--- src/rtl/fp_align_stage.sv ---
// FPU adder mantissa-alignment stage: shifts the smaller mantissa right by the
// exponent difference one bit per cycle, folding shifted-out bits into G/R/S.
module fp_align_stage #(
  parameter  int unsigned EXP_W  = 4,
  parameter  int unsigned MANT_W = 4,
  localparam int unsigned EXT_W  = MANT_W + 3
) (
  input  logic              i_clk,
  input  logic              i_rst_n,
  input  logic              i_valid,
  output logic              o_ready,
  input  logic [EXP_W-1:0]  i_exp_big,
  input  logic [EXP_W-1:0]  i_shift_amt,
  input  logic [MANT_W-1:0] i_mant_big,
  input  logic [MANT_W-1:0] i_mant_small,
  input  logic              i_sign_big,
  input  logic              i_sign_small,
  input  logic              i_flush,
  output logic              o_valid,
  input  logic              i_ready,
  output logic [EXP_W-1:0]  o_exp,
  output logic [EXT_W-1:0]  o_mant_big,
  output logic [EXT_W-1:0]  o_mant_small,
  output logic              o_sign_big,
  output logic              o_sign_small
);

  typedef enum logic [1:0] {IDLE, SHIFT, DONE} state_t;

  state_t           state;
  logic [EXP_W-1:0] cnt;
  logic             sat;

  assign sat = 32'(i_shift_amt) >= EXT_W;

  always_ff @(posedge i_clk or negedge i_rst_n) begin
    if (!i_rst_n) begin
      state        <= IDLE;
      cnt          <= '0;
      o_valid      <= 1'b0;
      o_ready      <= 1'b1;
      o_exp        <= '0;
      o_mant_big   <= '0;
      o_mant_small <= '0;
      o_sign_big   <= 1'b0;
      o_sign_small <= 1'b0;
    end else if (i_flush) begin
      state   <= IDLE;
      cnt     <= '0;
      o_valid <= 1'b0;
      o_ready <= 1'b1;
    end else begin
      unique case (state)
        IDLE: begin
          if (i_valid) begin
            o_exp        <= i_exp_big;
            o_sign_big   <= i_sign_big;
            o_sign_small <= i_sign_small;
            o_mant_big   <= {i_mant_big, 3'b000};
            // A shift past the whole extended width leaves only the sticky bit.
            if (sat) begin
              o_mant_small <= {{(EXT_W-1){1'b0}}, |i_mant_small};
              cnt          <= '0;
            end else begin
              o_mant_small <= {i_mant_small, 3'b000};
              cnt          <= i_shift_amt;
            end
            state   <= SHIFT;
            o_ready <= 1'b0;
          end
        end
        SHIFT: begin
          if (cnt == '0) begin
            state   <= DONE;
            o_valid <= 1'b1;
          end else begin
            o_mant_small <= {1'b0, o_mant_small[EXT_W-1:2],
                             o_mant_small[1] | o_mant_small[0]};
            cnt          <= cnt - {{(EXP_W-1){1'b0}}, 1'b1};
          end
        end
        DONE: begin
          if (i_ready) begin
            state   <= IDLE;
            o_valid <= 1'b0;
            o_ready <= 1'b1;
          end
        end
        default: begin
          state   <= IDLE;
          o_valid <= 1'b0;
          o_ready <= 1'b1;
        end
      endcase
    end
  end

endmodule
--- config.mk ---
export PLATFORM = ihp-sg13g2
export DESIGN_NAME = fp_align_stage
export DESIGN_NICKNAME = d
export VERILOG_FILES = /design/src/rtl/fp_align_stage.sv
export SDC_FILE = /design/constraint.sdc
export NUM_CORES = 1
export LEC_CHECK = 0
export BUFFER_PORTS_ARGS = -buffer_cell sg13g2_buf_2
export CORE_MARGIN = 20
export CORE_UTILIZATION = 54
export CTS_CLUSTER_DIAMETER = 60
export DETAILED_ROUTE_END_ITERATION = 8
export PLACE_DENSITY = 0.83
export SKIP_LAST_GASP = 1
export SYNTH_ARGS = -nofsm -noshare
export SYNTH_HDL_FRONTEND = slang
export SYNTH_SLANG_ARGS = --single-unit
--- constraint.sdc ---
create_clock -name i_clk -period 1.9 [get_ports i_clk]
set_clock_uncertainty 0.2 [all_clocks]
set_input_delay 0.095 -clock i_clk [delete_from_list [all_inputs] [get_ports i_clk]]
set_output_delay 0.095 -clock i_clk [all_outputs]
set_load 0.05 [all_outputs]
==> results of run 1 <==
## registers in the layout, indices dropped and copies added, names as in the netlist
name          count
o_exp             4
o_mant_big        4
o_sign_small      1
cnt               4
o_mant_small      7
state             2
o_sign_big        1
o_valid           1
o_ready           1
## worst register-to-register path, delay by kind of cell, from the launching register on
| kind | cells | stage delay (ns) |
|---|---|---|
| AO/OA/AOI/OAI | 2 | 0.17 |
| buffers and inverters | 2 | 0.55 |
| flip-flops | 1 | 0.21 |
| AND/OR/NAND/NOR | 2 | 0.42 |
## cells by family (layout without fill, tap and decap cells)
| group | count (synthesis) | after routing | synth area share, % |
|---|---|---|---|
| buffers and inverters | 12 | 86 | 6.17 |
| muxes | 11 | 11 | 9.17 |
| other | 1 | 3 | 0.333 |
| AOI/OAI and AO/OA | 24 | 24 | 11.2 |
| and+or+nand+nor | 35 | 35 | 16.2 |
| DFF | 25 | 25 | 56.3 |
| xor gates and xnor gates | 1 | 1 | 0.667 |
## worst paths after layout
path,to,slack (ns)
max reg2reg,cnt[0]$_DFFE_PN0P_,0.22
max,cnt[0]$_DFFE_PN0P_,0.22
min reg2reg,o_mant_small[1]$_DFFE_PN0P_,0.11
min in group asynchronous,o_exp[1]$_DFFE_PN0P_,0.26
min,cnt[3]$_DFFE_PN0P_,0.01
max in group asynchronous,o_mant_small[4]$_DFFE_PN0P_,0.83
## power breakdown
group / internal [mW] / switching [mW] / total (mW)
clock network: 0.0577 / 0.110 / 0.168
logic: 0.175 / 0.290 / 0.465
registers: 0.848 / 0.0505 / 0.898
## final cells by class
| type | instances | area, µm² |
|---|---|---|
| clock buffer | 5 | 45.4 |
| clock inverter | 3 | 16.3 |
| fill | 148 | 847 |
| inverter | 5 | 32.7 |
| multi-input combinational | 71 | 811 |
| sequential | 25 | 1220 |
| tie | 3 | 21.8 |
| timing repair buffer | 73 | 804 |
## metrics by stage
step	area [µm²]	setup slack (ns)	cells
2_1_floorplan	2190	0.690	111
3_3_place_gp	2530	0.606	155
3_5_place_dp	2530	0.592	155
4_1_cts	2960	0.250	185
5_1_grt	2960	0.109	185
6_report	2960	0.223	185
## placed cells by master (no fill, tap or decap), drive strengths merged
cell type	n
a21o	1
a21oi	6
a221oi	2
a22oi	7
and2	1
and3	1
buf	56
dfrbpq	25
dlygate4sd3	22
inv	8
mux2	11
nand2	7
nand2b	4
nand3b	1
nor2	6
nor2b	3
nor3	8
nor4	3
o21ai	8
or4	1
tielo	3
xnor2	1
## routing by layer
metal | vias to the layer above | track usage [%] | wire, µm | part of all wire [%]
Metal3 | 34 | 8.85 | 1830 | 37
Metal4 | 0 | 0 | 151 | 3.1
Metal1 | 551 | - | - | -
Metal5 | - | 0 | 0 | 0
Metal2 | 451 | 19.2 | 2910 | 59
==> results.md, run 1 <==
* # resized after CTS at 0
* Worst Hold Class: input pin to flop
* Post-Syn Area at roughly 2200 µm²
* CP Launch Type: flop
* Hold wc startpoint: i_valid
* Total CTS buffers at 5
* Drt first pass iters at 4
* Layout cell share with drive strength beyond 1 at between 20% and 30%
* Starting density of the core at 57.3%
* Total Die Area at between 10000 and 15000 µm²
* Vias/cell at 5.60
* Global-route wire length before repair at around 7600 µm
* CTS sink cnt at 25
* Final period utilization at 88.3%
* H-tree levels at 2
* Worst r2r src: state[1]$_DFFE_PN0P_
* Hpwl dp at approximately 3600 µm
* Synth Flop Type: dfrbpq_1
* Initial antenna violation count at 0
* CP peak stage delay at roughly 0.40 ns
* Grt total ovfl at 0
* CP bufs+invs at 2
* Pins over their fanout limit at 0
* CP delay by family, top: buffers and inverters
* Drc violations at 0
* Height of the die at 104 µm
* Final Util at approximately 78%
* Power Total at about 1.5 mW
* Clk slew on worst S/H paths at 0.08 ns
* Synth top area share at 56.3%
* ANT nets after route at 0
* Worst VDD drop at 2920 µV
* Setup Buffers After CTS at 0
* Nature of the critical path endpoint: flop
* Synth area leaders: dfrbpq_1, mux2_1, a22oi_1
* Syn-to-layout area delta at 35.8%
* Gr usage total at under 10%
* Synth area leader: dfrbpq_1
* Syn avg cell area at between 15 and 20 µm²
* Largest net degree at the start of global routing at 9
* Final wirelength at slightly below 5000 µm
* Worst slew pin tran at approximately 0.29 ns
* Setup repair after global routing missed its margin: no
* Critical path depth at 6
* Sequential area share after synthesis at 56.3%
* Well Taps at 0
* Crit Path Category: flop to flop
* Number of port buffers at 41
* Maximum fanout along the worst path at 8
* Yosys warns at 1
* I/O pins at 45
* Core box area at 3800 µm²
* Worst hold slack at 0.0105 ns
* Final hold viol count at 0
* Critical Path RT at around 1.8 ns
* Max_slew headroom at 88.3%
* Site row count at 16
* Vias post-DR at 1036
* Clk root buf: buf_2
* Vias in the first global route at around 1100
* Final min period at 1.68 ns
* Seq cells post-synth at 25
* Critical Path Start: state[1]$_DFFE_PN0P_
* DR iter-0 viols at 109
* Most common cell in the netlist: dfrbpq_1
* Slowest CP cell: dlygate4sd3_1
* Final number of setup-violating endpoints at 0
* Worst-Skew Late Latency at 0.20 ns
* Worst-case reg-to-reg path depth at 6
* Wire length per cell at 26.4 µm
* Post-synth top cells: dfrbpq_1, mux2_1, o21ai_1
* Width of the die at 104 µm
* Syn Inst Count at 109
* CTS tree: built
* Setup TNS at 0 ns
* Cell Chain, Critical Path: buf_1 -> nor2b_1 -> nor3_2 -> a22oi_1 -> dlygate4sd3_1 -> o21ai_1
* Power Dens Cells at 518 nW/µm²
* Ant diodes at 0
* Netlist cell types at 27
* Max Clk Rate at 596 MHz
* CTS Hold Bufs at 22
* Worst Hold Path Cells at 5
* Gpl congestion at 0.543
* CTS Buffer Depth at 2
* Max-cap violations at 0
* Slew Limit Fails at 0
* Crit path arrival time at 1.56 ns
* Status: completed
* Lkg Pwr at 79.0 nW
* Layout net count at 207
No activity file was read; power rests on OpenSTA's default activity.
==> run 2: changes to the inputs <==
--- a/config.mk
+++ b/config.mk
@@ -5,12 +5,15 @@
 export SDC_FILE = /design/constraint.sdc
 export NUM_CORES = 1
 export LEC_CHECK = 0
+export ABC_CLOCK_PERIOD_IN_PS = 1900
 export BUFFER_PORTS_ARGS = -buffer_cell sg13g2_buf_2
+export CAP_MARGIN = 20
 export CORE_MARGIN = 20
 export CORE_UTILIZATION = 54
 export CTS_CLUSTER_DIAMETER = 60
 export DETAILED_ROUTE_END_ITERATION = 8
 export PLACE_DENSITY = 0.83
+export REMOVE_ABC_BUFFERS = 1
 export SKIP_LAST_GASP = 1
 export SYNTH_ARGS = -nofsm -noshare
 export SYNTH_HDL_FRONTEND = slang
==> run 2 against run 1 <==
Clock power hardly changed. Count of clock-buffer cells in the layout stayed put. Setup slack worse by 0.0088 ns. Die area unchanged. Final cell count grew 1.1%. Power increased by 0.24%. Critical endpoint is now o_mant_small[5]$_DFFE_PN0P_. Largest cell class unchanged. Largest power group unchanged. Highest routed layer is now Metal5.
==> results.md, run 2 (same netlist as run 1, synthesis figures left out) <==
* Layout cell share with drive strength beyond 1 at 27.8%
* Ant diodes at 0
* Core box area at 3800 µm²
* Setup TNS at 0 ns
* Grt total ovfl at 0
* Worst R2R Setup Slack at 0.21 ns
* Most flops, register: o_mant_small
* Height of the die at 104 µm
* CTS Buffer Depth at 2
* Largest net degree at the start of global routing at 9
* Post-route cell area at 3000 µm²
* Cell Area, Placed at 2530 µm²
* Drt first pass iters at 4
* Cell mode on critical path: buf_1
* ANT nets after route at 0
* Worst VDD drop at 2470 µV
* Nature of the critical path endpoint: flop
* Status: completed
* Final hold viol count at 0
* Commonest non-fill, non-tap cell in the layout: buf_2
* Register area at 1220 µm²
* Total CTS buffers at 5
* Site row count at 16
* Clk root buf: buf_2
* Width of the die at between 100 and 150 µm
* Syn-to-layout area delta at 37.7%
* Wire length per cell at 25.3 µm
* Final min period at ~1.7 ns
* Vias post-DR at 1107
* Initial antenna violation count at 0
* Starting density of the core at 57.3%
* Well Taps at 0
* Cell Chain, Critical Path: buf_1 -> nor2b_1 -> buf_1 -> a22oi_1 -> dlygate4sd3_1 -> a21oi_1
* Total Die Area at 10700 µm²
* Hpwl dp at approximately 3500 µm
* Layout net count at between 200 and 250
* Final period utilization at a little under 90%
* Final Util at around four fifths
* CP peak stage delay at 0.41 ns
* Critical Path RT at 1.78 ns
* Worst slew pin tran at 0.277 ns
* Maximum fanout along the worst path at 8
* I/O pins at 45
* Largest register FFs at 7
* CTS tree: built
* Power Total at 1.53 mW
* Slowest CP cell: dlygate4sd3_1
* Clk slew on worst S/H paths at ~0.070 ns
* Worst-Skew Late Latency at roughly 0.20 ns
* Power Dens Cells at between 500 and 600 nW/µm²
* Gr usage total at 6.30%
* Multi-input logic area at 811 µm²
* Commonest non-fill, non-tap cells in the layout: buf_2, dfrbpq_1, dlygate4sd3_1
* Global-route wire length before repair at 7210 µm
* DR iter-0 viols at 107
* Fill cell count at 150
* Pins over their fanout limit at 0
* Non-filler cells, final at 187
* Vias/cell at 5.92
* CTS Hold Bufs at 24
* Max_slew headroom at about nine tenths
* # resized after CTS at 0
* Setup repair after global routing missed its margin: no
* Max-cap violations at 0
* Max Clk Rate at between 500 and 600 MHz
* Number of port buffers at 41
* Dpl cells at 154
* Lkg Pwr at 75.8 nW
* Vias in the first global route at about 1100
* Gpl congestion at 0.533
* CTS sink cnt at 25
* Setup Buffers After CTS at 0
* H-tree levels at 2
* Drc violations at 0
* Crit Path Category: flop to flop
* Slew Limit Fails at 0
* Worst Hold Class: flop to flop
* Final wirelength at 4730 µm
* CP Launch Type: flop
* Crit path arrival time at 1.57 ns
* Final number of setup-violating endpoints at 0
run 2: cell types whose count changed in the layout (fill, tap and decap cells not counted):
| cell | change |
|---|---|
| dlygate4sd3_1 | +3 |
| buf_1 | -1 |
run 2: final cells by class:
cell class / instances / area share, %
clock buffer: 5 / 1.51
timing repair buffer: 75 / 28.2
multi-input combinational: 71 / 27.1
inverter: 5 / 1.09
clock inverter: 3 / 0.545
tie: 3 / 0.726
sequential: 25 / 40.9
run 2: worst paths after layout:
kind,start,to,depth (start not counted)
max,state[0]$_DFFE_PN0P_,o_mant_small[5]$_DFFE_PN0P_,6
min,o_mant_small[2]$_DFFE_PN0P_,o_mant_small[1]$_DFFE_PN0P_,2
max reg2reg,state[0]$_DFFE_PN0P_,o_mant_small[5]$_DFFE_PN0P_,6
min reg2reg,o_mant_small[2]$_DFFE_PN0P_,o_mant_small[1]$_DFFE_PN0P_,2
max in group asynchronous,i_rst_n,o_exp[0]$_DFFE_PN0P_,4
min in group asynchronous,i_rst_n,cnt[2]$_DFFE_PN0P_,2
run 2: critical path: cells and delay by family (launching register included):
kind	cells	cell delay, ns
and+or+nand+nor	1	0.21
AOI/OAI and AO/OA	2	0.18
DFF	1	0.22
buffers and inverters	3	0.75
run 2: metal layers:
metal / up-vias / routed length [µm] / GRT usage (%)
Metal1: 555 / - / -
Metal2: 510 / 2550 / 17.3
Metal3: 40 / 2030 / 9.02
Metal4: 2 / 145 / 0
Metal5: - / 1 / 0
run 2: where the power goes:
part | switching [mW] | total (mW) | internal [mW]
Clock | 0.108 | 0.165 | 0.0576
Combinational | 0.291 | 0.471 | 0.181
Sequential | 0.0501 | 0.898 | 0.848
run 2: through the flow:
step / setup WS [ns] / hold WS (ns)
global route: 0.110 / 0.136
finish: 0.214 / 0.109
floorplan: 0.371 / -0.0523
global placement: 0.638 / 0.0764
CTS: 0.259 / 0.00622
detailed placement: 0.596 / 0.0748
==> run 3: changes to the inputs <==
--- a/config.mk
+++ b/config.mk
@@ -14,6 +14,7 @@
 export DETAILED_ROUTE_END_ITERATION = 8
 export PLACE_DENSITY = 0.83
 export REMOVE_ABC_BUFFERS = 1
+export SETUP_SLACK_MARGIN = 0.3
 export SKIP_LAST_GASP = 1
 export SYNTH_ARGS = -nofsm -noshare
 export SYNTH_HDL_FRONTEND = slang
==> run 3 against run 2 <==
First-iteration DRC count up 1.9%. Power down 0.51%. Core utilization down 0.86 points. Routed wire length down 1.1%. Highest routed layer is now Metal4.
==> results.md, run 3 (same netlist as run 1, synthesis figures left out) <==
* Site row count at 16
* Max-cap violations at 0
* Slowest CP cell: dlygate4sd3_1
* Slew Limit Fails at 0
* Critical Path RT at 1.79 ns
* RR Endpoint: o_valid$_DFFE_PN0P_
* I/O pins at 45
* Total CTS buffers at 5
* DR iter-0 viols at 109
* # resized after CTS at 0
* Hpwl dp at approximately 3500 µm
* Clk slew on worst S/H paths at 0.07 ns
* Largest register FFs at 7
* Critical path depth at 5
* Vias/cell at slightly below 6
* Lkg Pwr at 77.3 nW
* Maximum fanout along the worst path at 7
* Worst-case reg-to-reg path depth at 5
* Well Taps at 0
* Initial antenna violation count at 0
* Width of the die at 104 µm
* Worst-Skew Late Latency at approximately 0.20 ns
* H-tree levels at 2
* Setup Buffers After CTS at 0
* Worst r2r src: cnt[0]$_DFFE_PN0P_
* Height of the die at 104 µm
* Worst Hold Class: flop to flop
* Largest net degree at the start of global routing at 9
* Worst Hold Path Cells at 2
* Drc violations at 0
* Final Util at between 70% and 80%
* Max Clk Rate at roughly 670 MHz
* Pins over their fanout limit at 0
* Non-filler cells, final at 185
* Gr usage total at 6.22%
* Final min period at roughly 1.5 ns
* Worst VDD drop at 2340 µV
* Ant diodes at 0
* Layout cell share with drive strength beyond 1 at between 20 and 30%
* Setup TNS at 0 ns
* CTS sink cnt at 25
* Status: completed
* Layout net count at just over 200
* Routed wire length on Metal4 at 118 µm
* Worst R2R Setup Slack at ~0.41 ns
* Starting density of the core at 57.3%
* CTS Buffer Depth at 2
* Wire length per cell at 25.3 µm
* Power Dens Cells at 515 nW/µm²
* Nature of the critical path endpoint: flop
* Register area at 1220 µm²
* Final hold viol count at 0
* CP Launch Type: flop
* Global-route wire length before repair at 7140 µm
* Drt first pass iters at 4
* Most flops, register: o_mant_small
* Critical path capture point: o_valid$_DFFE_PN0P_
* Dpl cells at roughly 150
* Cell Area, Placed at 2530 µm²
* Critical Path Start: cnt[0]$_DFFE_PN0P_
* Total Die Area at 10700 µm²
* Crit path arrival time at 1.38 ns
* Syn-to-layout area delta at 36.2%
* CP peak stage delay at ~0.37 ns
* Worst slew pin tran at 0.272 ns
* Final period utilization at 78.3%
* WL Metal2 at ~2500 µm
* WL Metal3 at 2010 µm
* Crit Path Category: flop to flop
* Max_slew headroom at slightly below 90%
* CP delay by family, top: buffers and inverters
* Number of port buffers at 41
* Multi-input logic area at 811 µm²
* Commonest non-fill, non-tap cells in the layout: buf_2, dfrbpq_1, dlygate4sd3_1
* Setup repair after global routing missed its margin: no
* CTS tree: built
* Power Total at 1.53 mW
* Vias post-DR at 1080
* Commonest non-fill, non-tap cell in the layout: buf_2
* CP bufs+invs at 1
* Final wirelength at 4680 µm
* Post-route cell area at 2960 µm²
* ANT nets after route at 0
* Vias in the first global route at 1070
* Gpl congestion at 0.533
* Grt total ovfl at 0
* Final number of setup-violating endpoints at 0
* Cell Chain, Critical Path: nor4_2 -> a21oi_1 -> o21ai_1 -> nor2b_1 -> dlygate4sd3_1
* Fill cell count at 151
* Core box area at 3800 µm²
* Clk root buf: buf_2
## run 3: worst min path at each step
stage                                      from                           to  slack [ns]
global route        o_mant_small[3]$_DFFE_PN0P_  o_mant_small[2]$_DFFE_PN0P_        0.14
global placement                        i_flush          o_valid$_DFFE_PN0P_        0.08
CTS                 o_mant_small[2]$_DFFE_PN0P_  o_mant_small[1]$_DFFE_PN0P_        0.11
finish              o_mant_small[2]$_DFFE_PN0P_  o_mant_small[1]$_DFFE_PN0P_        0.11
detailed placement                      i_flush          o_valid$_DFFE_PN0P_        0.07
floorplan                               i_flush         state[1]$_DFFE_PN0P_       -0.05
## run 3: worst reg2reg max path, delay by kind of cell (launching register included)
| kind | cells | stage delay [ns] |
|---|---|---|
| buf+inv | 1 | 0.37 |
| simple gates | 2 | 0.35 |
| compound gates | 2 | 0.21 |
| flops | 1 | 0.26 |
## run 3: what timing repair did
item	CTS	global route
hold buffers	23	0
endpoints found under the setup margin	0	0
hold endpoints to repair	27	0
## run 3: cell type report
type / count / area share [%]
tie cells: 3 / 0.734
inverters: 5 / 1.10
clock inverters: 3 / 0.551
flip-flops and latches: 25 / 41.3
repair buffers: 73 / 27.4
clock buffers: 5 / 1.53
multi-input cells: 71 / 27.4
## run 3: where the power goes
part           switching (mW)  total, mW  internal, mW
combinational           0.289      0.463         0.174
clock                   0.108      0.166        0.0576
sequential             0.0501      0.898         0.848
total                   0.447       1.53          1.08
## run 3: layer usage
metal   track usage [%]  part of all wire, %  vias to the layer above
Metal5                0                    0                        -
Metal4                0                  2.5                        0
Metal3             8.95                   43                       30
Metal2             17.0                   54                      498
Metal1                -                    -                      552
## run 3: per-stage QoR
step / setup WS [ns] / hold slack [ns]
after floorplan: 0.371 / -0.0523
after global placement: 0.638 / 0.0764
after detailed placement: 0.596 / 0.0748
after CTS: 0.428 / 0.111
after global routing: 0.337 / 0.136
final: 0.412 / 0.109
